The PDK used here is ASAP7 with modified .lib files: the timing, capacitance and power values were changed, while the .lef, .gds and wire RC files are unchanged. All results below are for the modified .lib, and differ from what the original PDK gives.

## src/rtl/focus_pkg.sv

```systemverilog
// Shared types and default geometry for the autofocus sharpness accumulator.
// Latency: n/a (declarations only).
// Backpressure: n/a.
package focus_pkg;

    localparam int H_RES    = 320;
    localparam int V_RES    = 240;
    localparam int ROI_X0   = 80;
    localparam int ROI_X1   = 239;
    localparam int ROI_Y0   = 60;
    localparam int ROI_Y1   = 179;
    localparam int NOISE_TH = 32;
    localparam int SCORE_W  = 28;
    localparam int XY_W     = 10;
    localparam int DATA_W   = 11;

    typedef enum logic {IDLE, ACCUM} focus_state_t;

    typedef logic [SCORE_W-1:0] score_t;

endpackage

```

## src/rtl/focus_score_if.sv

```systemverilog
// Pixel stream in, frame focus result out, between sobel stage and motor controller.
// Latency: n/a (wiring only).
// Backpressure: result held on score_valid until score_ack; pixel side has none.
interface focus_score_if
    import focus_pkg::*;
#(
    parameter int SCORE_W = focus_pkg::SCORE_W
);
    logic                sobel_en;
    logic [XY_W-1:0]     x_pixel;
    logic [XY_W-1:0]     y_pixel;
    logic [DATA_W-1:0]   integrated_data;
    logic                clear_best;
    logic                score_ack;
    logic [SCORE_W-1:0]  focus_score;
    logic                score_valid;
    logic                improved;
    logic [SCORE_W-1:0]  best_score;
    logic [7:0]          frame_cnt;
    logic                overrun;

    // Accumulator side
    modport slave (
        input  sobel_en, x_pixel, y_pixel, integrated_data, clear_best, score_ack,
        output focus_score, score_valid, improved, best_score, frame_cnt, overrun
    );

    // Pixel source / result consumer side
    modport master (
        output sobel_en, x_pixel, y_pixel, integrated_data, clear_best, score_ack,
        input  focus_score, score_valid, improved, best_score, frame_cnt, overrun
    );

endinterface

```

## src/rtl/focus_score_accum_roi_gate.sv

```systemverilog
// Per-pixel contribution: magnitude if strobed, inside the ROI and at/above noise floor.
// Latency: combinational.
// Backpressure: none.
module roi_gate
    import focus_pkg::*;
#(
    parameter int ROI_X0   = focus_pkg::ROI_X0,
    parameter int ROI_X1   = focus_pkg::ROI_X1,
    parameter int ROI_Y0   = focus_pkg::ROI_Y0,
    parameter int ROI_Y1   = focus_pkg::ROI_Y1,
    parameter int NOISE_TH = focus_pkg::NOISE_TH
) (
    input  logic [XY_W-1:0]   x_pixel,
    input  logic [XY_W-1:0]   y_pixel,
    input  logic [DATA_W-1:0] integrated_data,
    input  logic              sobel_en,
    output logic [DATA_W-1:0] c
);

    logic in_roi;
    logic above_th;

    // Inclusive ROI window and noise threshold; anything failing contributes zero.
    always_comb begin
        in_roi   = (x_pixel >= XY_W'(ROI_X0)) && (x_pixel <= XY_W'(ROI_X1)) &&
                   (y_pixel >= XY_W'(ROI_Y0)) && (y_pixel <= XY_W'(ROI_Y1));
        above_th = (integrated_data >= DATA_W'(NOISE_TH));
        c        = (sobel_en && in_roi && above_th) ? integrated_data : '0;
    end

endmodule

```

## src/rtl/focus_score_accum.sv

```systemverilog
// Sums gated gradient magnitude over a frame, latches score and tracks best-since-clear.
// Latency: 1 cycle per pixel; result visible the cycle after the last pixel is sampled.
// Backpressure: result waits on score_ack; an unacked result overwritten sets sticky overrun.
module focus_score_accum
    import focus_pkg::*;
#(
    parameter int H_RES    = focus_pkg::H_RES,
    parameter int V_RES    = focus_pkg::V_RES,
    parameter int ROI_X0   = focus_pkg::ROI_X0,
    parameter int ROI_X1   = focus_pkg::ROI_X1,
    parameter int ROI_Y0   = focus_pkg::ROI_Y0,
    parameter int ROI_Y1   = focus_pkg::ROI_Y1,
    parameter int NOISE_TH = focus_pkg::NOISE_TH,
    parameter int SCORE_W  = focus_pkg::SCORE_W
) (
    input  logic           clk_25MHz,
    input  logic           reset,
    focus_score_if.slave   bus
);

    logic [DATA_W-1:0]  c;
    logic [SCORE_W-1:0] c_ext;
    logic [SCORE_W-1:0] acc;
    logic [SCORE_W-1:0] add_base;
    logic [SCORE_W:0]   sum_raw;
    logic [SCORE_W-1:0] sum_sat;
    logic [SCORE_W-1:0] best_eff;
    logic               first_px;
    logic               last_px;
    focus_state_t       state;

    logic [SCORE_W-1:0] focus_score_q;
    logic               score_valid_q;
    logic               improved_q;
    logic [SCORE_W-1:0] best_score_q;
    logic [7:0]         frame_cnt_q;
    logic               overrun_q;

    roi_gate #(
        .ROI_X0   (ROI_X0),
        .ROI_X1   (ROI_X1),
        .ROI_Y0   (ROI_Y0),
        .ROI_Y1   (ROI_Y1),
        .NOISE_TH (NOISE_TH)
    ) u_roi_gate (
        .x_pixel         (bus.x_pixel),
        .y_pixel         (bus.y_pixel),
        .integrated_data (bus.integrated_data),
        .sobel_en        (bus.sobel_en),
        .c               (c)
    );

    // Frame markers, saturating sum and the best score the comparison should use.
    always_comb begin
        first_px = (bus.x_pixel == XY_W'(0)) && (bus.y_pixel == XY_W'(0));
        last_px  = (bus.x_pixel == XY_W'(H_RES - 1)) && (bus.y_pixel == XY_W'(V_RES - 1));
        c_ext    = {{(SCORE_W - DATA_W){1'b0}}, c};
        // A (0,0) strobe restarts the frame, so the running sum is dropped.
        add_base = (state == ACCUM && !first_px) ? acc : '0;
        sum_raw  = {1'b0, add_base} + {1'b0, c_ext};
        sum_sat  = sum_raw[SCORE_W] ? {SCORE_W{1'b1}} : sum_raw[SCORE_W-1:0];
        // clear_best coinciding with a latch compares against zero.
        best_eff = bus.clear_best ? '0 : best_score_q;
    end

    // Frame FSM, accumulator, result latch and handshake registers.
    always_ff @(posedge clk_25MHz or negedge reset) begin
        if (!reset) begin
            state         <= IDLE;
            acc           <= '0;
            focus_score_q <= '0;
            score_valid_q <= 1'b0;
            improved_q    <= 1'b0;
            best_score_q  <= '0;
            frame_cnt_q   <= '0;
            overrun_q     <= 1'b0;
        end else begin
            if (bus.clear_best) begin
                best_score_q <= '0;
            end
            if (score_valid_q && bus.score_ack) begin
                score_valid_q <= 1'b0;
            end
            if (bus.sobel_en) begin
                case (state)
                    IDLE: begin
                        if (first_px) begin
                            acc   <= sum_sat;
                            state <= ACCUM;
                        end
                    end
                    ACCUM: begin
                        if (last_px) begin
                            // Latch overrides a same-edge ack and a plain clear_best.
                            focus_score_q <= sum_sat;
                            improved_q    <= (sum_sat > best_eff);
                            best_score_q  <= (sum_sat > best_eff) ? sum_sat : best_eff;
                            frame_cnt_q   <= frame_cnt_q + 8'd1;
                            score_valid_q <= 1'b1;
                            if (score_valid_q && !bus.score_ack) begin
                                overrun_q <= 1'b1;
                            end
                            acc   <= '0;
                            state <= IDLE;
                        end else begin
                            acc <= sum_sat;
                        end
                    end
                    default: begin
                        acc   <= '0;
                        state <= IDLE;
                    end
                endcase
            end
        end
    end

    assign bus.focus_score = focus_score_q;
    assign bus.score_valid = score_valid_q;
    assign bus.improved    = improved_q;
    assign bus.best_score  = best_score_q;
    assign bus.frame_cnt   = frame_cnt_q;
    assign bus.overrun     = overrun_q;

endmodule

```

## src/flat_wrapper.sv

```systemverilog
// flat-port wrapper written by rule: the top's interface ports become plain ports
module focus_score_accum_flat import focus_pkg::*;
#(
    parameter int H_RES    = focus_pkg::H_RES,
    parameter int V_RES    = focus_pkg::V_RES,
    parameter int ROI_X0   = focus_pkg::ROI_X0,
    parameter int ROI_X1   = focus_pkg::ROI_X1,
    parameter int ROI_Y0   = focus_pkg::ROI_Y0,
    parameter int ROI_Y1   = focus_pkg::ROI_Y1,
    parameter int NOISE_TH = focus_pkg::NOISE_TH,
    parameter int SCORE_W  = focus_pkg::SCORE_W
)
  (clk_25MHz, reset, bus_sobel_en, bus_x_pixel, bus_y_pixel, bus_integrated_data, bus_clear_best, bus_score_ack, bus_focus_score, bus_score_valid, bus_improved, bus_best_score, bus_frame_cnt, bus_overrun);
  focus_score_if #(.SCORE_W(SCORE_W)) bus_i ();
  input  logic clk_25MHz;
  input  logic reset;
  input wire logic [$bits(bus_i.sobel_en)-1:0] bus_sobel_en;
  input wire logic [$bits(bus_i.x_pixel)-1:0] bus_x_pixel;
  input wire logic [$bits(bus_i.y_pixel)-1:0] bus_y_pixel;
  input wire logic [$bits(bus_i.integrated_data)-1:0] bus_integrated_data;
  input wire logic [$bits(bus_i.clear_best)-1:0] bus_clear_best;
  input wire logic [$bits(bus_i.score_ack)-1:0] bus_score_ack;
  output wire logic [$bits(bus_i.focus_score)-1:0] bus_focus_score;
  output wire logic [$bits(bus_i.score_valid)-1:0] bus_score_valid;
  output wire logic [$bits(bus_i.improved)-1:0] bus_improved;
  output wire logic [$bits(bus_i.best_score)-1:0] bus_best_score;
  output wire logic [$bits(bus_i.frame_cnt)-1:0] bus_frame_cnt;
  output wire logic [$bits(bus_i.overrun)-1:0] bus_overrun;
  assign bus_i.sobel_en = bus_sobel_en;
  assign bus_i.x_pixel = bus_x_pixel;
  assign bus_i.y_pixel = bus_y_pixel;
  assign bus_i.integrated_data = bus_integrated_data;
  assign bus_i.clear_best = bus_clear_best;
  assign bus_i.score_ack = bus_score_ack;
  assign bus_focus_score = bus_i.focus_score;
  assign bus_score_valid = bus_i.score_valid;
  assign bus_improved = bus_i.improved;
  assign bus_best_score = bus_i.best_score;
  assign bus_frame_cnt = bus_i.frame_cnt;
  assign bus_overrun = bus_i.overrun;
  focus_score_accum #(.H_RES(H_RES), .V_RES(V_RES), .ROI_X0(ROI_X0), .ROI_X1(ROI_X1), .ROI_Y0(ROI_Y0), .ROI_Y1(ROI_Y1), .NOISE_TH(NOISE_TH), .SCORE_W(SCORE_W)) u_core (.clk_25MHz(clk_25MHz), .reset(reset), .bus(bus_i));
endmodule
```

## config.mk

```make
export PLATFORM = asap7
export DESIGN_NAME = focus_score_accum_flat
export DESIGN_NICKNAME = d
export VERILOG_FILES = /design/src/rtl/focus_pkg.sv /design/src/rtl/focus_score_if.sv /design/src/rtl/focus_score_accum_roi_gate.sv /design/src/rtl/focus_score_accum.sv /design/src/flat_wrapper.sv
export SDC_FILE = /design/constraint.sdc
export NUM_CORES = 1
export LEC_CHECK = 0
export BC_NLDM_LIB_FILES = /design/modified/asap7sc7p5t_AO_RVT_FF_nldm_211120.lib /design/modified/asap7sc7p5t_INVBUF_RVT_FF_nldm_220122.lib /design/modified/asap7sc7p5t_OA_RVT_FF_nldm_211120.lib /design/modified/asap7sc7p5t_SIMPLE_RVT_FF_nldm_211120.lib /design/modified/asap7sc7p5t_SEQ_RVT_FF_nldm_220123.lib
export BUFFER_PORTS_ARGS = -buffer_cell BUFx2_ASAP7_75t_R
export CAP_MARGIN = 0
export CELL_PAD_IN_SITES_DETAIL_PLACEMENT = 1
export CELL_PAD_IN_SITES_GLOBAL_PLACEMENT = 1
export CORE_MARGIN = 1.2
export CORE_UTILIZATION = 43
export CORNER = BC
export CTS_CLUSTER_DIAMETER = 50
export DETAILED_ROUTE_END_ITERATION = 10
export MAX_ROUTING_LAYER = M5
export PLACE_DENSITY = 0.86
export SLEW_MARGIN = 5
export SYNTH_ARGS = -nofsm -noshare
export SYNTH_HDL_FRONTEND = slang
export SYNTH_SLANG_ARGS = --single-unit
```

## constraint.sdc

```tcl
# times in ps, capacitances in fF
create_clock -name clk_25MHz -period 690 [get_ports clk_25MHz]
set_clock_uncertainty 5 [all_clocks]
set_input_delay 103.5 -clock clk_25MHz [delete_from_list [all_inputs] [get_ports clk_25MHz]]
set_output_delay 103.5 -clock clk_25MHz [all_outputs]
set_load 3 [all_outputs]
```

## asap7_excerpts/config.mk

```make
# Excerpt of asap7/config.mk
# A value set with ?= is a default, which the design's own settings replace.
export DONT_USE_CELLS          = *x1p*_ASAP7* *xp*_ASAP7*
export DONT_USE_CELLS          += SDF* ICG*
export PLACE_DENSITY ?= 0.60
export MIN_ROUTING_LAYER       ?= M2
export MIN_CLK_ROUTING_LAYER   ?= M4
export MAX_ROUTING_LAYER       ?= M7
```

## asap7_excerpts/tech.lef

```lef
# Excerpt of asap7/lef/asap7_tech_1x_201209.lef
LAYER M1
  TYPE ROUTING ;
  DIRECTION VERTICAL ;
  PITCH 0.036 ;
  WIDTH 0.018 ;
END M1
LAYER M2
  TYPE ROUTING ;
  DIRECTION HORIZONTAL ;
  WIDTH 0.018 ;
  PITCH 0.045 0.036 ;
END M2
LAYER M3
  TYPE ROUTING ;
  DIRECTION VERTICAL ;
  PITCH 0.036 ;
  WIDTH 0.018 ;
END M3
LAYER M4
  TYPE ROUTING ;
  DIRECTION HORIZONTAL ;
  PITCH 0.048 ;
  WIDTH 0.024 ;
END M4
LAYER M5
  TYPE ROUTING ;
  DIRECTION VERTICAL ;
  PITCH 0.048 ;
  WIDTH 0.024 ;
END M5
LAYER M6
  TYPE ROUTING ;
  DIRECTION HORIZONTAL ;
  PITCH 0.064 ;
  WIDTH 0.032 ;
END M6
LAYER M7
  TYPE ROUTING ;
  DIRECTION VERTICAL ;
  PITCH 0.064 ;
  WIDTH 0.032 ;
  TYPE ROUTING ;
  DIRECTION VERTICAL ;
END M7
# Excerpt of asap7/lef/asap7sc7p5t_28_R_1x_220121a.lef
SITE asap7sc7p5t
  CLASS CORE ;
  SIZE 0.054 BY 0.270 ;
END asap7sc7p5t
```

## asap7_excerpts/setRC.tcl

```tcl
# Excerpt of asap7/setRC.tcl
# Resistance in kohm and capacitance in fF, per um of wire. Final timing uses extracted values instead.
set_layer_rc -layer M2 -resistance 4.62311E-02 -capacitance 1.84542E-01
set_layer_rc -layer M3 -resistance 3.63251E-02 -capacitance 1.53955E-01
set_layer_rc -layer M4 -resistance 2.03083E-02 -capacitance 1.89434E-01
set_layer_rc -layer M5 -resistance 1.93005E-02 -capacitance 1.71593E-01
set_layer_rc -layer M6 -resistance 1.18619E-02 -capacitance 1.76146E-01
set_layer_rc -layer M7 -resistance 1.25311E-02 -capacitance 1.47030E-01
set_wire_rc -signal -resistance 3.23151E-02 -capacitance 1.73323E-01
set_wire_rc -clock -resistance 5.13971E-02 -capacitance 1.44549E-01
```

## asap7_excerpts/modified/cells.lib

```liberty
/* modified .lib (not the original values) */
/* Excerpt of the modified library that the flow read. Cells: for some kinds of gate, the type with
   the most instances after synthesis of run 1. It also covers part of the worst setup path after
   layout of run 1. Some of that path's arcs have their delay table, with only the index points near
   the path's slews and loads. Where several tables fit an arc's edges, the slowest sets its delay;
   tables that set no delay on this path are left out. The other tables are samples, cut to their
   first index points. Units and nominal conditions, the same in each file, are given once. Other
   cells, attributes and tables are omitted. */
/* /design/modified/asap7sc7p5t_AO_RVT_FF_nldm_211120.lib (modified) */
library (asap7sc7p5t_AO_RVT_FF_nldm_211120) {
  delay_model : table_lookup;
  capacitive_load_unit (1,ff);
  leakage_power_unit : "1pW";
  time_unit : "1ps";
  voltage_unit : "1V";
  nom_voltage : 0.77;
  lu_table_template (delay_template_7x7_x1) {
    variable_1 : input_net_transition;
    variable_2 : total_output_net_capacitance;
  }
  power_lut_template (power_template_7x7_x1) {
    variable_1 : input_transition_time;
    variable_2 : total_output_net_capacitance;
  }
  cell (AO21x1_ASAP7_75t_R) {
    area : 0.08748;
    leakage_power () {
      value : 131.224;
    }
    pin (Y) {
      direction : output;
      function : "(A1 * A2) + (B)";
      internal_power () {
        related_pin : "B";
        when : "(!A1 * !A2)";
        rise_power (power_template_7x7_x1) {
          index_1 ("5, 10, 20");
          index_2 ("0.72, 1.44, 2.88");
          values ( \
            "0.169406, 0.177375, 0.184287", \
            "0.161272, 0.167829, 0.174983", \
            "0.156509, 0.162453, 0.170008" \
          );
        }
      }
    }
    pin (A1) {
      direction : input;
      capacitance : 0.81221;
    }
    pin (A2) {
      direction : input;
      capacitance : 0.830767;
    }
    pin (B) {
      direction : input;
      capacitance : 0.831147;
    }
  }
  cell (AO32x1_ASAP7_75t_R) {
    area : 0.11664;
    pin (Y) {
      direction : output;
      function : "(A1 * A2 * A3) + (B1 * B2)";
      timing () {
        related_pin : "A3";
        timing_sense : positive_unate;
        timing_type : combinational;
        when : "(A1 * A2 * B1 * !B2)";
        cell_fall (delay_template_7x7_x1) {
          index_1 ("20, 40");
          index_2 ("0.72, 1.44, 2.88");
          values ( \
            "34.7917, 38.1845, 43.8236", \
            "40.5153, 43.9267, 49.6665" \
          );
        }
      }
    }
    pin (A1) {
      direction : input;
      capacitance : 0.728272;
    }
    pin (A2) {
      direction : input;
      capacitance : 0.615355;
    }
    pin (A3) {
      direction : input;
      capacitance : 0.677857;
    }
    pin (B1) {
      direction : input;
      capacitance : 0.636541;
    }
    pin (B2) {
      direction : input;
      capacitance : 0.580447;
    }
  }
}
/* /design/modified/asap7sc7p5t_INVBUF_RVT_FF_nldm_220122.lib (modified) */
library (asap7sc7p5t_INVBUF_RVT_FF_nldm_211120) {
  lu_table_template (delay_template_7x7_x1) {
    variable_1 : input_net_transition;
    variable_2 : total_output_net_capacitance;
  }
  cell (BUFx2_ASAP7_75t_R) {
    area : 0.0729;
    leakage_power () {
      value : 209.618;
    }
    pin (Y) {
      direction : output;
      function : "A";
      timing () {
        related_pin : "A";
        timing_sense : positive_unate;
        timing_type : combinational;
        cell_fall (delay_template_7x7_x1) {
          index_1 ("5, 10");
          index_2 ("1.44, 2.88");
          values ( \
            "11.7877, 13.7328", \
            "13.229, 15.1757" \
          );
        }
      }
    }
    pin (A) {
      direction : input;
      capacitance : 0.623205;
    }
  }
  cell (INVx1_ASAP7_75t_R) {
    area : 0.04374;
    leakage_power () {
      value : 37.8348;
    }
    pin (Y) {
      direction : output;
      function : "!A";
      timing () {
        related_pin : "A";
        timing_sense : negative_unate;
        timing_type : combinational;
        cell_rise (delay_template_7x7_x1) {
          index_1 ("5, 10, 20");
          index_2 ("0.72, 1.44");
          values ( \
            "6.53804, 9.02404", \
            "8.3986, 11.141", \
            "11.0317, 14.6743" \
          );
        }
      }
    }
    pin (A) {
      direction : input;
      capacitance : 0.991388;
    }
  }
}
/* /design/modified/asap7sc7p5t_OA_RVT_FF_nldm_211120.lib (modified) */
library (asap7sc7p5t_OA_RVT_FF_nldm_211120) {
  lu_table_template (delay_template_7x7_x1) {
    variable_1 : input_net_transition;
    variable_2 : total_output_net_capacitance;
  }
  power_lut_template (power_template_7x7_x1) {
    variable_1 : input_transition_time;
    variable_2 : total_output_net_capacitance;
  }
  cell (OA21x2_ASAP7_75t_R) {
    area : 0.10206;
    leakage_power () {
      value : 201.268;
    }
    pin (Y) {
      direction : output;
      function : "(A1 * B) + (A2 * B)";
      timing () {
        related_pin : "A2";
        timing_sense : positive_unate;
        timing_type : combinational;
        cell_fall (delay_template_7x7_x1) {
          index_1 ("10, 20, 40");
          index_2 ("2.88, 5.76");
          values ( \
            "32.7406, 39.25", \
            "37.4991, 43.9937", \
            "45.0711, 51.7229" \
          );
        }
      }
      internal_power () {
        related_pin : "B";
        when : "(!A1 * A2)";
        rise_power (power_template_7x7_x1) {
          index_1 ("5, 10");
          index_2 ("1.44, 2.88, 5.76");
          values ( \
            "0.263109, 0.275285, 0.288853", \
            "0.255959, 0.267328, 0.281617" \
          );
        }
      }
    }
    pin (A1) {
      direction : input;
      capacitance : 0.859516;
    }
    pin (A2) {
      direction : input;
      capacitance : 0.901401;
    }
    pin (B) {
      direction : input;
      capacitance : 0.884486;
    }
  }
}
/* /design/modified/asap7sc7p5t_SIMPLE_RVT_FF_nldm_211120.lib (modified) */
library (asap7sc7p5t_SIMPLE_RVT_FF_nldm_250407) {
  lu_table_template (delay_template_7x7) {
    variable_1 : input_net_transition;
    variable_2 : total_output_net_capacitance;
  }
  cell (AND2x2_ASAP7_75t_R) {
    area : 0.08748;
    cell_leakage_power : 151.707;
    leakage_power () {
      value : 151.707;
    }
    pin (Y) {
      direction : output;
      function : "(A * B)";
      timing () {
        related_pin : "B";
        timing_sense : positive_unate;
        timing_type : combinational;
        cell_fall (delay_template_7x7) {
          index_1 ("20, 40, 80");
          index_2 ("1.44, 2.88, 5.76");
          values ( \
            "16.5172, 18.478, 21.8578", \
            "20.75, 22.8348, 26.2999", \
            "26.7344, 28.981, 32.6266" \
          );
        }
      }
    }
    pin (A) {
      direction : input;
      capacitance : 0.689943;
    }
    pin (B) {
      direction : input;
      capacitance : 0.703953;
    }
  }
  cell (MAJx2_ASAP7_75t_R) {
    area : 0.13122;
    cell_leakage_power : 209.165;
    leakage_power () {
      value : 209.165;
    }
    pin (Y) {
      direction : output;
      function : "(A * B) + (A * C) + (B * C)";
      timing () {
        related_pin : "B";
        timing_sense : positive_unate;
        timing_type : combinational;
        when : "(A * !C)";
        cell_fall (delay_template_7x7) {
          index_1 ("40, 80, 160");
          index_2 ("1.44, 2.88");
          values ( \
            "40.1566, 43.6388", \
            "50.1453, 53.7473", \
            "64.5485, 68.4248" \
          );
        }
      }
    }
    pin (A) {
      direction : input;
      capacitance : 0.660089;
    }
    pin (B) {
      direction : input;
      capacitance : 1.2507;
    }
    pin (C) {
      direction : input;
      capacitance : 1.07706;
    }
  }
  cell (NAND2x1_ASAP7_75t_R) {
    area : 0.08748;
    cell_leakage_power : 132.901;
    leakage_power () {
      value : 132.901;
    }
    pin (Y) {
      direction : output;
      function : "(!A) + (!B)";
      timing () {
        related_pin : "A";
        timing_sense : negative_unate;
        timing_type : combinational;
        cell_rise (delay_template_7x7) {
          index_1 ("5, 10");
          index_2 ("0.72, 1.44");
          values ( \
            "6.51415, 8.19605", \
            "7.89094, 9.58289" \
          );
        }
      }
    }
    pin (A) {
      direction : input;
      capacitance : 1.21925;
    }
    pin (B) {
      direction : input;
      capacitance : 1.22102;
    }
  }
  cell (NOR2x1_ASAP7_75t_R) {
    area : 0.08748;
    cell_leakage_power : 99.5442;
    leakage_power () {
      value : 99.5442;
    }
    pin (Y) {
      direction : output;
      function : "(!A * !B)";
    }
    pin (A) {
      direction : input;
      capacitance : 1.30733;
    }
    pin (B) {
      direction : input;
      capacitance : 1.32503;
    }
  }
  cell (NOR3x1_ASAP7_75t_R) {
    area : 0.16038;
    pin (Y) {
      direction : output;
      function : "(!A * !B * !C)";
      timing () {
        related_pin : "C";
        timing_sense : negative_unate;
        timing_type : combinational;
        cell_rise (delay_template_7x7) {
          index_1 ("5, 10, 20, 40");
          index_2 ("0.72, 1.44, 2.88");
          values ( \
            "8.53578, 10.4247, 14.1367", \
            "9.65213, 11.56, 15.2882", \
            "11.1338, 13.2404, 17.1699", \
            "13.0117, 15.4077, 19.772" \
          );
        }
      }
    }
    pin (A) {
      direction : input;
      capacitance : 1.72228;
    }
    pin (B) {
      direction : input;
      capacitance : 1.67579;
    }
    pin (C) {
      direction : input;
      capacitance : 1.62864;
    }
  }
  cell (OR2x2_ASAP7_75t_R) {
    area : 0.08748;
    cell_leakage_power : 217.87;
    leakage_power () {
      value : 217.87;
    }
    pin (Y) {
      direction : output;
      function : "(A) + (B)";
    }
    pin (A) {
      direction : input;
      capacitance : 0.637272;
    }
    pin (B) {
      direction : input;
      capacitance : 0.634967;
    }
  }
  cell (OR5x1_ASAP7_75t_R) {
    area : 0.11664;
    pin (Y) {
      direction : output;
      function : "(A) + (B) + (C) + (D) + (E)";
      timing () {
        related_pin : "E";
        timing_sense : positive_unate;
        timing_type : combinational;
        cell_fall (delay_template_7x7) {
          index_1 ("5, 10, 20");
          index_2 ("2.88, 5.76, 11.52");
          values ( \
            "34.2581, 41.5689, 54.2384", \
            "34.9793, 42.2846, 54.9545", \
            "36.226, 43.5204, 56.1909" \
          );
        }
      }
    }
    pin (A) {
      direction : input;
      capacitance : 0.629747;
    }
    pin (B) {
      direction : input;
      capacitance : 0.579951;
    }
    pin (C) {
      direction : input;
      capacitance : 0.577726;
    }
    pin (D) {
      direction : input;
      capacitance : 0.578177;
    }
    pin (E) {
      direction : input;
      capacitance : 0.62343;
    }
  }
  cell (TIEHIx1_ASAP7_75t_R) {
    area : 0.04374;
    cell_leakage_power : 1.78158;
    leakage_power () {
      value : 1.78158;
    }
    pin (H) {
      direction : output;
      function : "1";
    }
  }
  cell (XNOR2x2_ASAP7_75t_R) {
    area : 0.16038;
    cell_leakage_power : 237.722;
    leakage_power () {
      value : 237.722;
    }
    pin (Y) {
      direction : output;
      function : "(A * B) + (!A * !B)";
      timing () {
        related_pin : "A";
        timing_sense : non_unate;
        timing_type : combinational;
        cell_rise (delay_template_7x7) {
          index_1 ("5, 10");
          index_2 ("1.44, 2.88");
          values ( \
            "19.2838, 21.3925", \
            "20.3584, 22.4721" \
          );
        }
      }
    }
    pin (A) {
      direction : input;
      capacitance : 1.49349;
    }
    pin (B) {
      direction : input;
      capacitance : 1.39979;
    }
  }
}
/* /design/modified/asap7sc7p5t_SEQ_RVT_FF_nldm_220123.lib (modified) */
library (asap7sc7p5t_SEQ_RVT_FF_nldm_220123) {
  lu_table_template (delay_template_7x7) {
    variable_1 : input_net_transition;
    variable_2 : total_output_net_capacitance;
  }
  power_lut_template (passive_power_template_7x1) {
    variable_1 : input_transition_time;
  }
  cell (DFFASRHQNx1_ASAP7_75t_R) {
    area : 0.37908;
    leakage_power () {
      value : 429.01;
    }
    pin (QN) {
      direction : output;
      function : "IQN";
      timing () {
        related_pin : "CLK";
        timing_sense : non_unate;
        timing_type : rising_edge;
        cell_rise (delay_template_7x7) {
          index_1 ("5, 10, 20");
          index_2 ("0.72, 1.44");
          values ( \
            "42.116, 46.1424", \
            "43.8433, 47.8811", \
            "46.9302, 50.9685" \
          );
        }
      }
    }
    pin (CLK) {
      direction : input;
      capacitance : 0.684287;
      internal_power () {
        when : "(!D * !RESETN * !SETN * !QN)";
        rise_power (passive_power_template_7x1) {
          index_1 ("5, 10, 20");
          values ( \
            "0.39471, 0.388999, 0.383467" \
          );
        }
      }
    }
    pin (D) {
      direction : input;
      capacitance : 0.847863;
    }
    pin (RESETN) {
      direction : input;
      capacitance : 1.09196;
    }
    pin (SETN) {
      direction : input;
      capacitance : 1.58367;
    }
    ff (IQN,IQNN) {
      clear : "!SETN";
      clocked_on : "CLK";
      next_state : "!D";
      preset : "!RESETN";
    }
  }
}
```

# results with the modified .lib
Word-level counts from Yosys, hierarchy flattened
Cells that the tools add are included.
{"block": "classes", "n_addsub": 2, "magnitude_cmp": 6, "n_eq_ne": 3, "mux": 18, "bitwise": 1, "reduce_logical": 17}
{"cell": "28-bit 2-to-1 mux", "n": 9}
{"cell": "28-bit case mux with 2 select lines", "n": 1}
{"cell": "28-bit by 11-bit adder with 29-bit output", "n": 1}
{"cell": "28-bit greater-than comparator", "n": 1}
{"cell": "10-bit by 8-bit less-or-equal comparator with 1-bit output (second input constant)", "n": 2}
{"cell": "10-bit logical NOT", "n": 2}
{"cell": "11-bit by 6-bit greater-or-equal comparator with 1-bit output (second input constant)", "n": 1}
{"cell": "11-bit 2-to-1 mux", "n": 1}
{"cell": "10-bit by 8-bit equality test with 1-bit output (second input constant)", "n": 1}
{"cell": "10-bit by 9-bit equality test with 1-bit output (second input constant)", "n": 1}
{"cell": "10-bit by 6-bit greater-or-equal comparator with 1-bit output (second input constant)", "n": 1}
{"cell": "10-bit by 7-bit greater-or-equal comparator with 1-bit output (second input constant)", "n": 1}
{"cell": "1-bit logical AND", "n": 10}
{"cell": "8-bit by 1-bit adder with 8-bit output (second input constant)", "n": 1}
{"cell": "1-bit 2-to-1 mux", "n": 6}
{"cell": "4-bit AND reduction", "n": 1}
{"cell": "3-bit AND reduction", "n": 1}
{"cell": "1-bit logical NOT", "n": 2}
{"cell": "2-bit by 1-bit inequality test with 1-bit output (second input constant)", "n": 1}
{"cell": "1-bit case mux with 2 select lines", "n": 1}
{"cell": "2-bit AND reduction", "n": 1}
{"cell": "1-bit NOT", "n": 1}
{"block": "totals", "regBits": 96, "output_inout_bits": 67}

Longest topological paths before layout
Gate-level depths: netlist of run 1.
{"block": "logic_depth", "ltp_word": 14, "mapped_depth": 24, "depth_no_buf": 18}

Cells and area by module
A second synthesis of run 1 with hierarchy kept.
{"block": "unflattened", "cells_unflattened": 1040, "hier_area_um2": 129.908}
{"module": "focus_score_accum", "n_inst": 1, "cells_each": 1014, "area_per_inst_um2": 126.992, "seq_area_each_um2": 36.392}
{"module": "roi_gate", "n_inst": 1, "cells_each": 26, "area_per_inst_um2": 2.916, "seq_area_each_um2": 0.000}

Worst setup path after synthesis of run 1
No wires, ideal clock.
{"block": "synth_path", "path_kind": "in2reg", "from": "input bus_sobel_en", "to": "register u_core.best_score_q[25] (netlist: u_core.bus.best_score[25])", "arrival_ps": 707.2, "path_slack_ps": -39.3, "path_stages": 21, "n_path_buf": 3, "cell_sequence": "BUFx2 -> INVx2 -> AOI211x1 -> NAND3x1 -> BUFx2 -> OR3x1 -> OR3x1 -> FAx1 -> AO32x1 -> AOI21x1 -> OA31x2 -> OA211x2 -> OR3x1 -> XOR2x2 -> AO222x2 -> AO32x1 -> AOI221x1 -> AOI211x1 -> BUFx5 -> NOR3x1 -> AO21x2"}
{"block": "synth_between", "elab_chain_len": 10}
{"element": "start: declaration", "line_no": "flat_wrapper.sv:17", "source": "input wire logic [$bits(bus_i.sobel_en)-1:0] bus_sobel_en;"}
{"element": "1-bit logical AND (2 in a row)", "line_no": "focus_score_accum_roi_gate.sv:28", "source": "c = (sobel_en && in_roi && above_th) ? integrated_data : '0;"}
{"element": "11-bit 2-to-1 mux", "line_no": "focus_score_accum_roi_gate.sv:28"}
{"element": "28-bit by 11-bit adder with 29-bit output", "line_no": "focus_score_accum.sv:60", "source": "sum_raw = {1'b0, add_base} + {1'b0, c_ext};"}
{"element": "28-bit 2-to-1 mux", "line_no": "focus_score_accum.sv:61", "source": "sum_sat = sum_raw[SCORE_W] ? {SCORE_W{1'b1}} : sum_raw[SCORE_W-1:0];"}
{"element": "28-bit greater-than comparator", "line_no": "focus_score_accum.sv:97", "source": "best_score_q <= (sum_sat > best_eff) ? sum_sat : best_eff;"}
{"element": "28-bit 2-to-1 mux", "line_no": "focus_score_accum.sv:97"}
{"element": "28-bit 2-to-1 mux", "line_no": "focus_score_accum.sv:93", "source": "if (last_px) begin"}
{"element": "28-bit 2-to-1 mux", "line_no": "focus_score_accum.sv:85", "source": "case (state)"}
{"element": "28-bit 2-to-1 mux *", "line_no": "focus_score_accum.sv:84", "source": "if (bus.sobel_en) begin"}
{"element": "end signal: assignment", "line_no": "focus_score_accum.sv:97"}
{"element": "end: declaration", "line_no": "focus_score_accum.sv:35", "source": "logic [SCORE_W-1:0] best_score_q;"}
Every way passes the cells marked *; elsewhere a longest branch is shown, timed or not.
A chain may end at the register's enable or synchronous reset.

Worst setup path in the final report of run 1
{"block": "layout_path", "from": "input bus_y_pixel[9]", "to": "register u_core.best_score_q[9] (netlist: u_core.bus.best_score[9])"}
{"block": "layout_between", "elab_chain_len": 13, "word_cells_on_any_way": 21, "cone_classes": "add/sub (1); order compare (3); eq/ne (1); mux (7); reduce/logical (9)"}
{"element": "start: declaration", "line_no": "flat_wrapper.sv:19", "source": "input wire logic [$bits(bus_i.y_pixel)-1:0] bus_y_pixel;"}
{"element": "10-bit by 6-bit greater-or-equal comparator with 1-bit output", "line_no": "focus_score_accum_roi_gate.sv:26", "source": "(y_pixel >= XY_W'(ROI_Y0)) && (y_pixel <= XY_W'(ROI_Y1));"}
{"element": "1-bit logical AND", "line_no": "focus_score_accum_roi_gate.sv:25", "source": "in_roi = (x_pixel >= XY_W'(ROI_X0)) && (x_pixel <= XY_W'(ROI_X1)) &&"}
{"element": "1-bit logical AND", "line_no": "focus_score_accum_roi_gate.sv:26"}
{"element": "1-bit logical AND (2 in a row)", "line_no": "focus_score_accum_roi_gate.sv:28"}
{"element": "11-bit 2-to-1 mux", "line_no": "focus_score_accum_roi_gate.sv:28"}
{"element": "28-bit by 11-bit adder with 29-bit output", "line_no": "focus_score_accum.sv:60"}
{"element": "28-bit 2-to-1 mux", "line_no": "focus_score_accum.sv:61"}
{"element": "28-bit greater-than comparator", "line_no": "focus_score_accum.sv:97"}
{"element": "28-bit 2-to-1 mux", "line_no": "focus_score_accum.sv:97"}
{"element": "28-bit 2-to-1 mux *", "line_no": "focus_score_accum.sv:93"}
{"element": "28-bit 2-to-1 mux *", "line_no": "focus_score_accum.sv:85"}
{"element": "28-bit 2-to-1 mux *", "line_no": "focus_score_accum.sv:84"}
Marked as above.

Use of the excerpt's cells after synthesis of run 1
{"cell": "INVx1", "n": 117, "total_area_um2": 5.118}
{"cell": "DFFASRHQNx1", "n": 96, "total_area_um2": 36.392}
{"cell": "AO21x1", "n": 81, "total_area_um2": 7.086}
{"cell": "NOR2x1", "n": 59, "total_area_um2": 5.161}
{"cell": "OA21x2", "n": 54, "total_area_um2": 5.511}
{"cell": "OR2x2", "n": 45, "total_area_um2": 3.937}
{"cell": "NAND2x1", "n": 42, "total_area_um2": 3.674}
{"cell": "BUFx2", "n": 37, "total_area_um2": 2.697}
{"cell": "AND2x2", "n": 29, "total_area_um2": 2.537}
{"cell": "XNOR2x2", "n": 19, "total_area_um2": 3.047}
{"cell": "NOR3x1", "n": 16, "total_area_um2": 2.566}
{"cell": "OR5x1", "n": 11, "total_area_um2": 1.283}
{"cell": "MAJx2", "n": 9, "total_area_um2": 1.181}
{"cell": "AO32x1", "n": 9, "total_area_um2": 1.050}
{"cell": "TIEHIx1", "n": 1, "total_area_um2": 0.044}
{"cell": "other types (37)", "n": 294, "total_area_um2": 36.377}
{"cell": "total", "n": 919, "total_area_um2": 117.661}

Slew, load and delay along the final worst setup path of run 1
With extracted wires. A load is pins plus wire; the timer also models wire resistance, so a delay can differ from the table's value at that load.
{"block": "layout_path_start", "path_kind": "in2reg", "input_arrival_ps": 103.5}
{"cell": "BUFx2", "pins": "A to Y", "edge_in_out": "fall to fall", "input_wire_delay_ps": 0.1, "input_transition_ps": 0.4, "load_fF": 2.49, "cell_delay_ps": 11.8}
{"cell": "OR5x1", "pins": "E to Y", "edge_in_out": "fall to fall", "input_wire_delay_ps": 0.2, "input_transition_ps": 8.6, "load_fF": 3.49, "cell_delay_ps": 36.1}
{"cell": "OR3x2", "pins": "B to Y", "edge_in_out": "fall to fall", "input_wire_delay_ps": 0.4, "input_transition_ps": 22.9, "load_fF": 11.05, "cell_delay_ps": 35.5}
{"cell": "OA21x2", "pins": "A2 to Y", "edge_in_out": "fall to fall", "input_wire_delay_ps": 1.4, "input_transition_ps": 32.2, "load_fF": 4.11, "cell_delay_ps": 44.8}
{"cell": "BUFx6f", "pins": "A to Y", "edge_in_out": "fall to fall", "input_wire_delay_ps": 0.2, "input_transition_ps": 24.9, "load_fF": 16.97, "cell_delay_ps": 19.1}
{"cell": "AND3x2", "pins": "A to Y", "edge_in_out": "fall to fall", "input_wire_delay_ps": 2.4, "input_transition_ps": 19.4, "load_fF": 8.80, "cell_delay_ps": 22.3}
{"cell": "AO32x1", "pins": "A3 to Y", "edge_in_out": "fall to fall", "input_wire_delay_ps": 0.8, "input_transition_ps": 23.2, "load_fF": 2.58, "cell_delay_ps": 43.5}
{"cell": "AO21x2", "pins": "A1 to Y", "edge_in_out": "fall to fall", "input_wire_delay_ps": 0.2, "input_transition_ps": 24.9, "load_fF": 5.84, "cell_delay_ps": 40.6}
{"cell": "AO31x2", "pins": "A2 to Y", "edge_in_out": "fall to fall", "input_wire_delay_ps": 1.0, "input_transition_ps": 27.0, "load_fF": 4.40, "cell_delay_ps": 30.8}
{"cell": "AND2x2", "pins": "B to Y", "edge_in_out": "fall to fall", "input_wire_delay_ps": 0.1, "input_transition_ps": 20.5, "load_fF": 5.49, "cell_delay_ps": 21.2}
{"cell": "AO221x1", "pins": "C to Y", "edge_in_out": "fall to fall", "input_wire_delay_ps": 0.9, "input_transition_ps": 16.1, "load_fF": 5.06, "cell_delay_ps": 48.9}
{"cell": "MAJx2", "pins": "B to Y", "edge_in_out": "fall to fall", "input_wire_delay_ps": 0.6, "input_transition_ps": 42.5, "load_fF": 1.12, "cell_delay_ps": 40.0}
{"cell": "AO21x1", "pins": "A2 to Y", "edge_in_out": "fall to fall", "input_wire_delay_ps": 0.1, "input_transition_ps": 11.2, "load_fF": 0.78, "cell_delay_ps": 21.0}
{"cell": "AO32x1", "pins": "B1 to Y", "edge_in_out": "fall to fall", "input_wire_delay_ps": 0.1, "input_transition_ps": 10.2, "load_fF": 1.39, "cell_delay_ps": 33.0}
{"cell": "AOI221x1", "pins": "B1 to Y", "edge_in_out": "fall to rise", "input_wire_delay_ps": 0.1, "input_transition_ps": 16.4, "load_fF": 1.75, "cell_delay_ps": 22.0}
{"cell": "AOI211x1", "pins": "A1 to Y", "edge_in_out": "rise to fall", "input_wire_delay_ps": 0.3, "input_transition_ps": 32.1, "load_fF": 0.79, "cell_delay_ps": 21.9}
{"cell": "BUFx3", "pins": "A to Y", "edge_in_out": "fall to fall", "input_wire_delay_ps": 0.1, "input_transition_ps": 27.1, "load_fF": 7.89, "cell_delay_ps": 21.3}
{"cell": "BUFx3", "pins": "A to Y", "edge_in_out": "fall to fall", "input_wire_delay_ps": 0.4, "input_transition_ps": 15.7, "load_fF": 6.10, "cell_delay_ps": 17.5}
{"cell": "NOR3x1", "pins": "C to Y", "edge_in_out": "fall to rise", "input_wire_delay_ps": 0.5, "input_transition_ps": 12.3, "load_fF": 1.02, "cell_delay_ps": 10.8}
{"cell": "AO21x1", "pins": "B to Y", "edge_in_out": "rise to rise", "input_wire_delay_ps": 0.1, "input_transition_ps": 21.8, "load_fF": 1.36, "cell_delay_ps": 22.0}
{"block": "layout_path_end", "arrival_ps": 677.9, "t_required_ps": 715.6, "path_slack_ps": 37.7}

# results with the modified .lib
==> results of run 1 <==
## cells by family (layout without fill, tap and decap cells)
group                    count (synthesis)  count (layout)  synth area share (%)
flip-flops                              96              96                  30.9
buffers and inverters                  165             318                  7.68
AO/OA/AOI/OAI                          294             294                  29.6
XOR/XNOR                                23              23                  3.14
other                                    1              96                0.0372
AND/OR/NAND/NOR                        330             330                  27.4
adder cells (fa/ha/maj)                 10              10                  1.18
## cells in the final DEF, fill, tap and decap left out, types with 7 or more instances in the layout
cell type    instances
AND3x1              19
NOR2x1              59
DFFASRHQNx1         96
AND5x1              12
TIEHIx1             96
BUFx2              102
INVx1              117
OA21x2              54
AO22x1              31
AOI22x1              7
NOR3x1              16
XNOR2x2             19
AND2x2              29
OA211x2             28
AO211x2              8
NAND2x1             40
BUFx4               10
AO32x1               9
BUFx3               73
OR5x1               11
AND4x1              15
NAND3x1              8
AOI21x1             14
OR3x1               44
OR4x1               25
OAI21x1             21
AO21x1              79
MAJx2                9
BUFx6f               9
OR2x2               45
## per-stage QoR
stage | instances | TNS, ps
3_3_place_gp | 1271 | -0.136
6_report | 1287 | 0
4_1_cts | 1287 | 0
3_5_place_dp | 1271 | -60.8
5_1_grt | 1287 | 0
2_1_floorplan | 1014 | -824
## registers in the layout (all words and copies together), names as in the netlist
| signal | cells |
|---|---|
| u_core.acc | 28 |
| u_core.bus.best_score | 28 |
| u_core.bus.focus_score | 28 |
| u_core.bus.frame_cnt | 8 |
| u_core.bus.improved | 1 |
| u_core.bus.overrun | 1 |
| u_core.bus.score_valid | 1 |
| u_core.state | 1 |
## cell type report
class,count,share of cell area (%)
inverters,118,3.74
multi-input cells,657,52.1
repair buffers,184,10.9
clock buffers,10,0.736
well taps,120,2.52
tie cells,96,3.03
clock inverters,6,0.715
flip-flops and latches,96,26.2
## metal layers
metal / vias to the layer above / track usage [%]
M7: - / -
M6: 0 / -
M5: 0 / 1.97
M4: 76 / 2.02
M3: 637 / 22.0
M2: 5595 / 25.9
M1: 3673 / -
## power groups by stage
stage                     Sequential, uW  Combinational [uW]  Clock [uW]
after floorplan                      155                83.8           0
after global placement               159                 101           0
after detailed placement             159                 102           0
after CTS                            155                 102         157
after global routing                 155                 107         163
final                                155                 103         157
## path summary, 6_finish.rpt
kind / cells past startpoint / endpoint / slack [ps]
min in group asynchronous: 2 / u_core.bus.focus_score[22] / 48
worst min register to register: 1 / u_core.bus.overrun / 40
worst max-delay path: 20 / u_core.bus.best_score[9] / 38
worst min-delay path: 1 / u_core.bus.overrun / 40
max in group asynchronous: 2 / u_core.acc[5] / 550
worst max register to register: 17 / u_core.bus.best_score[9] / 46
==> summary.txt, run 1 <==
fraction of power consumed by combinational cells -> 24.9%
power share of the sequential group -> 37.3%
post-synthesis instance area -> 118 um2
synthesis-to-finish area growth -> 17.9%
post-route total power -> 415 uW
Die X -> 18.9 um
share of total power in the clock network -> 37.8%
RSZ-0062 raised after global routing -> false
Worst Hold Slack -> 39.7 ps
Routed M2 length -> 1240 um
type of element capturing the critical path -> flip-flop
FP Rows -> 60
gate count after technology mapping -> 919
most frequently used cell type in the post-synthesis netlist -> INVx1
total routing resource utilization after global routing -> 13.9%
worst setup path start -> bus_y_pixel[9]
worst path arrival time -> 678 ps
YS warnings -> 1
chain of cells forming the critical path -> BUFx2 > OR5x1 > OR3x2 > OA21x2 > BUFx6f > AND3x2 > AO32x1 > AO21x2 > AO31x2 > AND2x2 > AO221x1 > MAJx2 > AO21x1 > AO32x1 > AOI221x1 > AOI211x1 > BUFx3 > BUFx3 > NOR3x1 > AO21x1
share of the synthesized area in the top cell type -> 30.9%
total overflow reported by the global router -> 0
num ports -> 103
Vert. Die Dim -> 18.9 um
worst endpoint required time -> 716 ps
total power density per cell area -> 2990 nW/um2
count of port buffers added during placement -> 102
drt via density -> 7.76
DRC violation count after routing -> 0
final-report setup violation count -> 0
run status -> complete, no violations
Internal -> 238 uW
top routing layer in use -> M5
post-placement worst setup slack -> -5.27 ps
top cells by area in the synthesized netlist -> DFFASRHQNx1 (31%), AO21x1 (6.0%), OA21x2 (4.7%)
launch point of the worst hold path -> u_core.bus.overrun
number of register bits inferred by synthesis -> 96
count of buffers added by post-CTS timing repair for setup -> 0
Final Hold Violating Endpoints -> 0
buffer levels on the longest clock path -> 2
Worst path slowest cell -> AO221x1
Reg area -> 36.4 um2
length of the first detailed-routing pass in iterations -> 4
antenna viol nets, final -> 0
asr flop ratio synth -> 100%
cell accounting for the most synthesized area -> DFFASRHQNx1
filler cell count in the final layout -> 1,941
final routed wire length divided by cell count -> 2.51 um
routed wl M3 -> 1590 um
highest cell delay on the worst timing path -> 49 ps
TritonCTS clock tree -> done
drt total wl -> 3230 um
nature of the critical path startpoint -> input port
clock buffer count from CTS -> 9
clock network latency to the later pin of the worst-skew pair -> 49 ps
vias in the first global route -> 9,194
finished layout cell area -> 139 um2
time the final worst path needs with I/O delays and setup -> 652 ps
total area of multi-input combinational cells -> 72.3 um2
Worst path top cell family by delay -> compound AO/OA/AOI/OAI gates
max capacitance violation total -> 0
prevailing post-synth register cell -> DFFASRHQNx1
area enclosed by the die boundary -> 359 um2
total number of vias -> 9,981
wire length on M4 -> 321 um
origin of the critical flop-to-flop path -> u_core.state
worst supply voltage drop on vdd -> 1.84 mV
cts hold-fix bufs -> 0
Final HPWL DP -> 2580 um
period utilisation layout -> 94.5%
Least-Margin Pin Slew -> 235 ps
root cell of the clock tree -> BUFx4
CP Max Fanout -> 17
CTS HTree Levels -> 3
layout cell share with drive strength beyond 1 -> 36.8%
Leak Pwr -> 0.167 uW
headroom to the max-slew limit -> 26.7%
final setup slack of the worst path -> 37.7 ps
Finished Core Util -> 52.0%
net switching power figure -> 177 uW
number of nets in the layout -> 1,199
initial core utilization -> 44.1%
clock-pin slew reported for the worst setup and hold paths after clock tree synthesis -> 28 ps
Final Slew Violations -> 0
share of synthesized area occupied by flip-flops and latches -> 30.9%
total cell area at the placement stage -> 137 um2
GPL Wtd Cong -> 0.674
count of cells resized by post-cts repair -> 0
Avg Cell Area, Syn -> 0.128 um2
Crit Path Class -> input port to flip-flop
worst min-delay path category -> flip-flop to flip-flop
Core Footprint -> 267 um2
proportion of total power due to net switching -> 42.7%
largest net degree at the start of global routing -> 97
clock sinks -> 96
global-route wire length before repair -> 5000 um
f_max -> 1530 MHz
Unique masters post-synth -> 52
DR iter-0 viols -> 280
count of buffering cells on the critical path with inverters included -> 4
leading post-synthesis cells by instance count -> INVx1 (117), DFFASRHQNx1 (96), AO21x1 (81)
final antenna diode count -> 0
(Power assumes the default switching activity.)
==> inputs of run 2 (changes only) <==
==> constraint.sdc (replaced) <==
# times in ps, capacitances in fF
create_clock -name clk_25MHz -period 690 [get_ports clk_25MHz]
set_clock_uncertainty 5 [all_clocks]
set_input_delay 69 -clock clk_25MHz [delete_from_list [all_inputs] [get_ports clk_25MHz]]
set_output_delay 69 -clock clk_25MHz [all_outputs]
set_load 3 [all_outputs]
# results with the modified .lib
==> run 2 against run 1 <==
Net effect:
- global-route usage shrank 0.054 points
- critical path depth shrank 3
- fmax shrank 1.3%
- worst setup slack lost 8.4 ps
- die area is the same
- hold slack lost 18 ps
- largest power group unchanged
- highest routed layer unchanged
==> summary.txt, run 2 (synthesized netlist as in run 1, its figures left out) <==
Final Slew Violations -> 0
time the final worst path needs with I/O delays and setup -> 661 ps
Least-Margin Pin Slew -> 203 ps
final routed wire length divided by cell count -> 2.56 um
top routing layer in use -> M5
total number of vias -> 9,856
CTS HTree Levels -> 3
vias in the first global route -> 9,296
cts hold-fix bufs -> 0
worst setup path start -> u_core.state
worst path arrival time -> 687 ps
count of port buffers added during placement -> 102
CP Max Fanout -> 57
total routing resource utilization after global routing -> 13.9%
root cell of the clock tree -> BUFx4
max capacitance violation total -> 0
number of nets in the layout -> 1,165
share of total power in the clock network -> 43.8%
chain of cells forming the critical path -> INVx1 > OA211x2 > OR4x1 > AO22x1 > AO22x2 > OA31x2 > BUFx3 > OR5x1 > AO21x1 > OA211x2 > AND5x2 > AND3x4 > OAI21x1 > AOI211x1 > BUFx24 > NOR3x1 > AO21x1
routed wl M3 -> 1590 um
length of the first detailed-routing pass in iterations -> 4
Internal -> 285 uW
finished layout cell area -> 136 um2
synthesis-to-finish area growth -> 15.6%
num ports -> 103
Finished Core Util -> 51.0%
drt via density -> 7.87
antenna viol nets, final -> 0
FP Rows -> 60
origin of the critical flop-to-flop path -> u_core.state
Final HPWL DP -> 2520 um
final antenna diode count -> 0
clock sinks -> 96
Reg area -> 36.4 um2
DRC violation count after routing -> 0
final-report setup violation count -> 0
total overflow reported by the global router -> 0
proportion of total power due to net switching -> 37.8%
f_max -> 1510 MHz
DR iter-0 viols -> 234
post-route total power -> 459 uW
GPL Wtd Cong -> 0.689
Vert. Die Dim -> 18.9 um
fraction of power consumed by combinational cells -> 22.5%
drt total wl -> 3210 um
initial core utilization -> 44.1%
type of element capturing the critical path -> flip-flop
net switching power figure -> 173 uW
headroom to the max-slew limit -> 36.6%
nature of the critical path startpoint -> flip-flop
Final Hold Violating Endpoints -> 0
RSZ-0062 raised after global routing -> false
period utilisation layout -> 95.8%
largest net degree at the start of global routing -> 58
clock-pin slew reported for the worst setup and hold paths after clock tree synthesis -> 25 ps
total cell area at the placement stage -> 134 um2
area enclosed by the die boundary -> 359 um2
Worst path slowest cell -> OA211x2
count of cells resized by post-cts repair -> 0
non-filler instance count after layout -> 1,252
total area of multi-input combinational cells -> 72.2 um2
TritonCTS clock tree -> done
Die X -> 18.9 um
Routed M2 length -> 1240 um
Worst Hold Slack -> 21.8 ps
count of buffers added by post-CTS timing repair for setup -> 0
worst endpoint required time -> 716 ps
run status -> complete, no violations
number of instances in the placed design -> 1,237
power share of the sequential group -> 33.7%
clock buffer count from CTS -> 9
launch point of the worst hold path -> bus_score_ack
total power density per cell area -> 3370 nW/um2
Crit Path Class -> flip-flop to flip-flop
layout cell share with drive strength beyond 1 -> 34.5%
wire length on M4 -> 298 um
global-route wire length before repair -> 5000 um
worst supply voltage drop on vdd -> 1.94 mV
buffer levels on the longest clock path -> 2
clock network latency to the later pin of the worst-skew pair -> 49 ps
leading cell type in the layout, fill and taps excluded -> INVx1
worst min-delay path category -> input port to flip-flop
most used cells in the layout excluding fill and tap cells -> INVx1 (117), BUFx2 (102), DFFASRHQNx1 (96), TIEHIx1 (96), AO21x1 (81)
filler cell count in the final layout -> 1,886
highest cell delay on the worst timing path -> 81 ps
Leak Pwr -> 0.158 uW
Core Footprint -> 267 um2
## run 2: changes by cell type in the layout (fill, tap and decap cells not counted), moves of 2 or more
cell | previous run | this run
AO21x2 | 5 | 3
NAND2x1 | 40 | 42
NAND2x2 | 2 | 0
BUFx3 | 73 | 44
AO21x1 | 79 | 81
CKINVDCx5p33 | 2 | 0
BUFx16f | 0 | 4
BUFx6f | 9 | 3
INVx4 | 4 | 0
INVx6 | 0 | 2
## run 2: stage by stage
stage	setup WS [ps]	setup TNS [ps]
after floorplan	-1.90	-1.90
after global placement	15.4	0
after detailed placement	6.36	0
after CTS	45.7	0
after global routing	19.5	0
final	29.3	0
## run 2: power groups by stage
stage               clock [uW]  sequential [uW]  combinational (uW)
floorplan                    0              155                82.7
global placement             0              159                 101
detailed placement           0              159                 102
CTS                        201              155                 102
global route               207              155                 107
finish                     201              155                 103
## run 2: final timing paths
check	to	slack, ps	cells after the start
max in group asynchronous	u_core.bus.best_score[16]	506	2
min	u_core.bus.score_valid	22	2
min in group asynchronous	u_core.bus.focus_score[19]	38	1
min reg2reg	u_core.bus.overrun	40	1
max	u_core.bus.best_score[6]	29	17
max reg2reg	u_core.bus.best_score[6]	29	17
## run 2: per-layer routing
metal  up-vias  global-route usage (%)
M5           0                    2.21
M7           -                       -
M4          83                    2.10
M6           0                       -
M3         607                    22.0
M1        3604                       -
M2        5562                    25.4
## run 2: cell type report
cell class | instances | area share [%]
Inverter | 118 | 3.80
Clock inverter | 2 | 0.171
Multi-Input combinational cell | 657 | 53.1
Sequential cell | 96 | 26.7
Tap cell | 120 | 2.57
Timing Repair Buffer | 150 | 8.94
Tie cell | 96 | 3.09
Clock buffer | 13 | 1.62
## run 2: worst max-delay path: cells and delay by family (launching register included)
kind | cells | cell delay, ps
flops | 1 | 55
buf+inv | 3 | 93
simple gates | 5 | 126
compound gates | 9 | 339
==> inputs of run 3 (changes only) <==
Settings changed: SYNTH_HIERARCHICAL set to 1, SYNTH_MINIMUM_KEEP_SIZE set to 0.
# results with the modified .lib
==> run 3 against run 2 <==
Net effect:
- the run now ends with negative setup slack unresolved
- core utilization is 5.3 points higher
- hold slack better by 16 ps
- register-to-register slack worse by 47 ps
- worst setup slack worse by 47 ps
- cell count is 25% higher
- clock power is 25% lower
- non-clock buffer count is 209 higher
- critical path type is now input port to flip-flop
- largest cell class unchanged
- highest routed layer unchanged
==> summary.txt, run 3 <==
run status -> finished, violations left
violations in the final reports -> negative setup slack
number of nets in the layout -> 1,473
number of cells traversed by the worst register-to-register path -> 22
cts hold-fix bufs -> 0
TritonCTS clock tree -> done
clock-pin slew reported for the worst setup and hold paths after clock tree synthesis -> 23 ps
Worst path top cell family by delay -> compound AO/OA/AOI/OAI gates
top cells by area in the synthesized netlist -> DFFASRHQNx1 (28%), AO21x1 (5.3%), OA21x2 (4.7%)
layout cell share with drive strength beyond 1 -> 47.5%
Final Hold Violating Endpoints -> 0
worst supply voltage drop on vdd -> 1.88 mV
final setup slack of the worst path -> -17.7 ps
global-route wire length before repair -> 6110 um
prevailing post-synth register cell -> DFFASRHQNx1
CTS HTree Levels -> 3
leading post-synthesis cells by instance count -> INVx1 (125), DFFASRHQNx1 (96), AO21x1 (78)
Die X -> 19.8 um
f_max -> 1410 MHz
CP Max Fanout -> 18
chain of cells forming the critical path -> BUFx6f > OA21x2 > OA222x2 > AND4x2 > AND3x4 > FAx1 > BUFx3 > OA21x2 > OA21x2 > OA33x2 > AOI211x1 > BUFx3 > BUFx6f > OAI21x1 > OA211x2 > AOI21x1 > AO22x2 > AOI21x1 > OA221x2 > AND5x1 > AO221x1 > BUFx6f > OA211x2 > AOI21x1
critical path depth in cells -> 24
initial core utilization -> 44.1%
DRC violation count after routing -> 0
Final Slew Violations -> 0
final antenna diode count -> 0
FP Rows -> 63
headroom to the max-slew limit -> 35.9%
DR iter-0 viols -> 439
share of synthesized area occupied by flip-flops and latches -> 28.0%
proportion of total power due to net switching -> 45.7%
worst setup path start -> bus_x_pixel[4]
total number of vias -> 12,600
Leak Pwr -> 0.238 uW
worst endpoint required time -> 717 ps
fraction of power consumed by combinational cells -> 44.4%
final routed wire length divided by cell count -> 2.74 um
asr flop ratio synth -> 100%
most used cells in the layout excluding fill and tap cells -> BUFx3 (238), INVx1 (125), DFFASRHQNx1 (96), TIEHIx1 (96), BUFx2 (95)
Crit Path Class -> input port to flip-flop
Avg Cell Area, Syn -> 0.125 um2
wire length on M4 -> 487 um
vias in the first global route -> 11,300
nature of the critical path startpoint -> input port
gate count after technology mapping -> 1,040
time the final worst path needs with I/O delays and setup -> 708 ps
total overflow reported by the global router -> 0
Worst Hold Slack -> 37.3 ps
Vert. Die Dim -> 19.8 um
type of element capturing the critical path -> flip-flop
origin of the critical flop-to-flop path -> u_core/state
net switching power figure -> 263 uW
num ports -> 103
total routing resource utilization after global routing -> 15.9%
antenna viol nets, final -> 0
largest net degree at the start of global routing -> 55
flop2flop setup slack -> -17 ps
length of the first detailed-routing pass in iterations -> 5
r2r endpoint -> u_core/bus.best_score[10]
Worst Hold Path EP -> u_core/bus.score_valid
count of buffering cells on the critical path with inverters included -> 5
YS warnings -> 34
RSZ-0062 raised after global routing -> true
most frequently used cell type in the post-synthesis netlist -> INVx1
synthesis-to-finish area growth -> 27.9%
worst path arrival time -> 734 ps
share of the synthesized area in the top cell type -> 28.0%
Final HPWL DP -> 3150 um
GPL Wtd Cong -> 0.663
cell accounting for the most synthesized area -> DFFASRHQNx1
leading cell type in the layout, fill and taps excluded -> BUFx3
clock sinks -> 96
clock buffer count from CTS -> 9
Worst path slowest cell -> OA211x2
worst min-delay path category -> input port to flip-flop
Core Footprint -> 295 um2
total power density per cell area -> 3470 nW/um2
max capacitance violation total -> 0
instance count along the most critical hold path -> 3
share of total power in the clock network -> 26.2%
final-report setup violation count -> 29
number of register bits inferred by synthesis -> 96
Routed M2 length -> 1440 um
post-synthesis instance area -> 130 um2
count of port buffers added during placement -> 102
post-placement worst setup slack -> -82.5 ps
period utilisation layout -> 103%
area enclosed by the die boundary -> 391 um2
power share of the sequential group -> 29.4%
routed wl M3 -> 2260 um
Unique masters post-synth -> 47
clock network latency to the later pin of the worst-skew pair -> 49 ps
launch point of the worst hold path -> bus_score_ack
buffer levels on the longest clock path -> 2
drt total wl -> 4290 um
root cell of the clock tree -> BUFx4
Least-Margin Pin Slew -> 205 ps
highest cell delay on the worst timing path -> 57 ps
Internal -> 313 uW
drt via density -> 8.03
-- run 3: cell types whose count changed after synthesis, sizes merged, moves of 17 or more --
cell,delta
BUF,+22
NAND2,+17
AND2,+37
OAI22,+22
AO22,-27
OA211,+21
-- run 3: worst min-delay path, cell delays in order --
cell and delay (ps):
BUFx2 9, NOR2x1 7, AO21x1 19
-- run 3: kinds of logic after synthesis --
kind of cell / after synthesis / synth area share [%]
flip-flops: 96 / 28.0
other: 1 / 0.0337
adder cells (fa/ha/maj): 8 / 0.864
AO/OA/AOI/OAI: 345 / 32.3
AND/OR/NAND/NOR: 361 / 26.3
buffers and inverters: 195 / 8.37
XOR/XNOR: 34 / 4.20
-- run 3: power groups by stage --
| stage | Sequential (uW) | Combinational [uW] | Clock, uW |
|---|---|---|---|
| finish | 170 | 256 | 151 |
| global route | 170 | 261 | 157 |
| CTS | 169 | 245 | 150 |
| detailed placement | 174 | 242 | 0 |
| global placement | 174 | 239 | 0 |
| floorplan | 169 | 186 | 0 |
-- run 3: final cells by class --
| cell class | count | area [um2] |
|---|---|---|
| repair buffers | 359 | 31.6 |
| tie cells | 96 | 4.20 |
| inverters | 126 | 5.53 |
| clock inverters | 7 | 0.816 |
| fillers | 2259 | 129 |
| multi-input cells | 748 | 83.0 |
| clock buffers | 9 | 0.919 |
| flip-flops and latches | 96 | 36.4 |
| well taps | 126 | 3.67 |
-- run 3: worst max-delay path by stage --
| stage | to |
|---|---|
| 6_report | u_core/bus.best_score[10] |
| 5_1_grt | u_core/bus.best_score[10] |
| 4_1_cts | u_core/bus.best_score[15] |
| 3_5_place_dp | u_core/bus.best_score[10] |
| 3_3_place_gp | u_core/bus.best_score[10] |
| 2_1_floorplan | u_core/bus.best_score[18] |
-- run 3: routing by layer --
metal,part of all wire [%],up-vias,GRT usage [%]
M1,-,4430,-
M5,2.5,0,1.94
M6,0,0,-
M2,33,7039,27.8
M3,53,997,27.0
M4,11,117,2.20
M7,0,-,-
-- run 3: metrics by stage --
stage / instances / cell area, um2 / total power [uW] / utilization (%) / TNS [ps]
global placement: 1522 / 161 / 412 / 54.5 / -1832
global route: 1567 / 166 / 588 / 56.3 / -473
CTS: 1552 / 164 / 564 / 55.7 / -37.6
finish: 1567 / 166 / 577 / 56.3 / -327
detailed placement: 1522 / 161 / 415 / 54.5 / -2136
floorplan: 1135 / 135 / 356 / - / -4419
-- run 3: what timing repair did --
action	CTS	global route
resized for setup	15	19
pin swaps	31	35
gates cloned	2	1
setup buffers	12	14
setup endpoints to repair	29	29
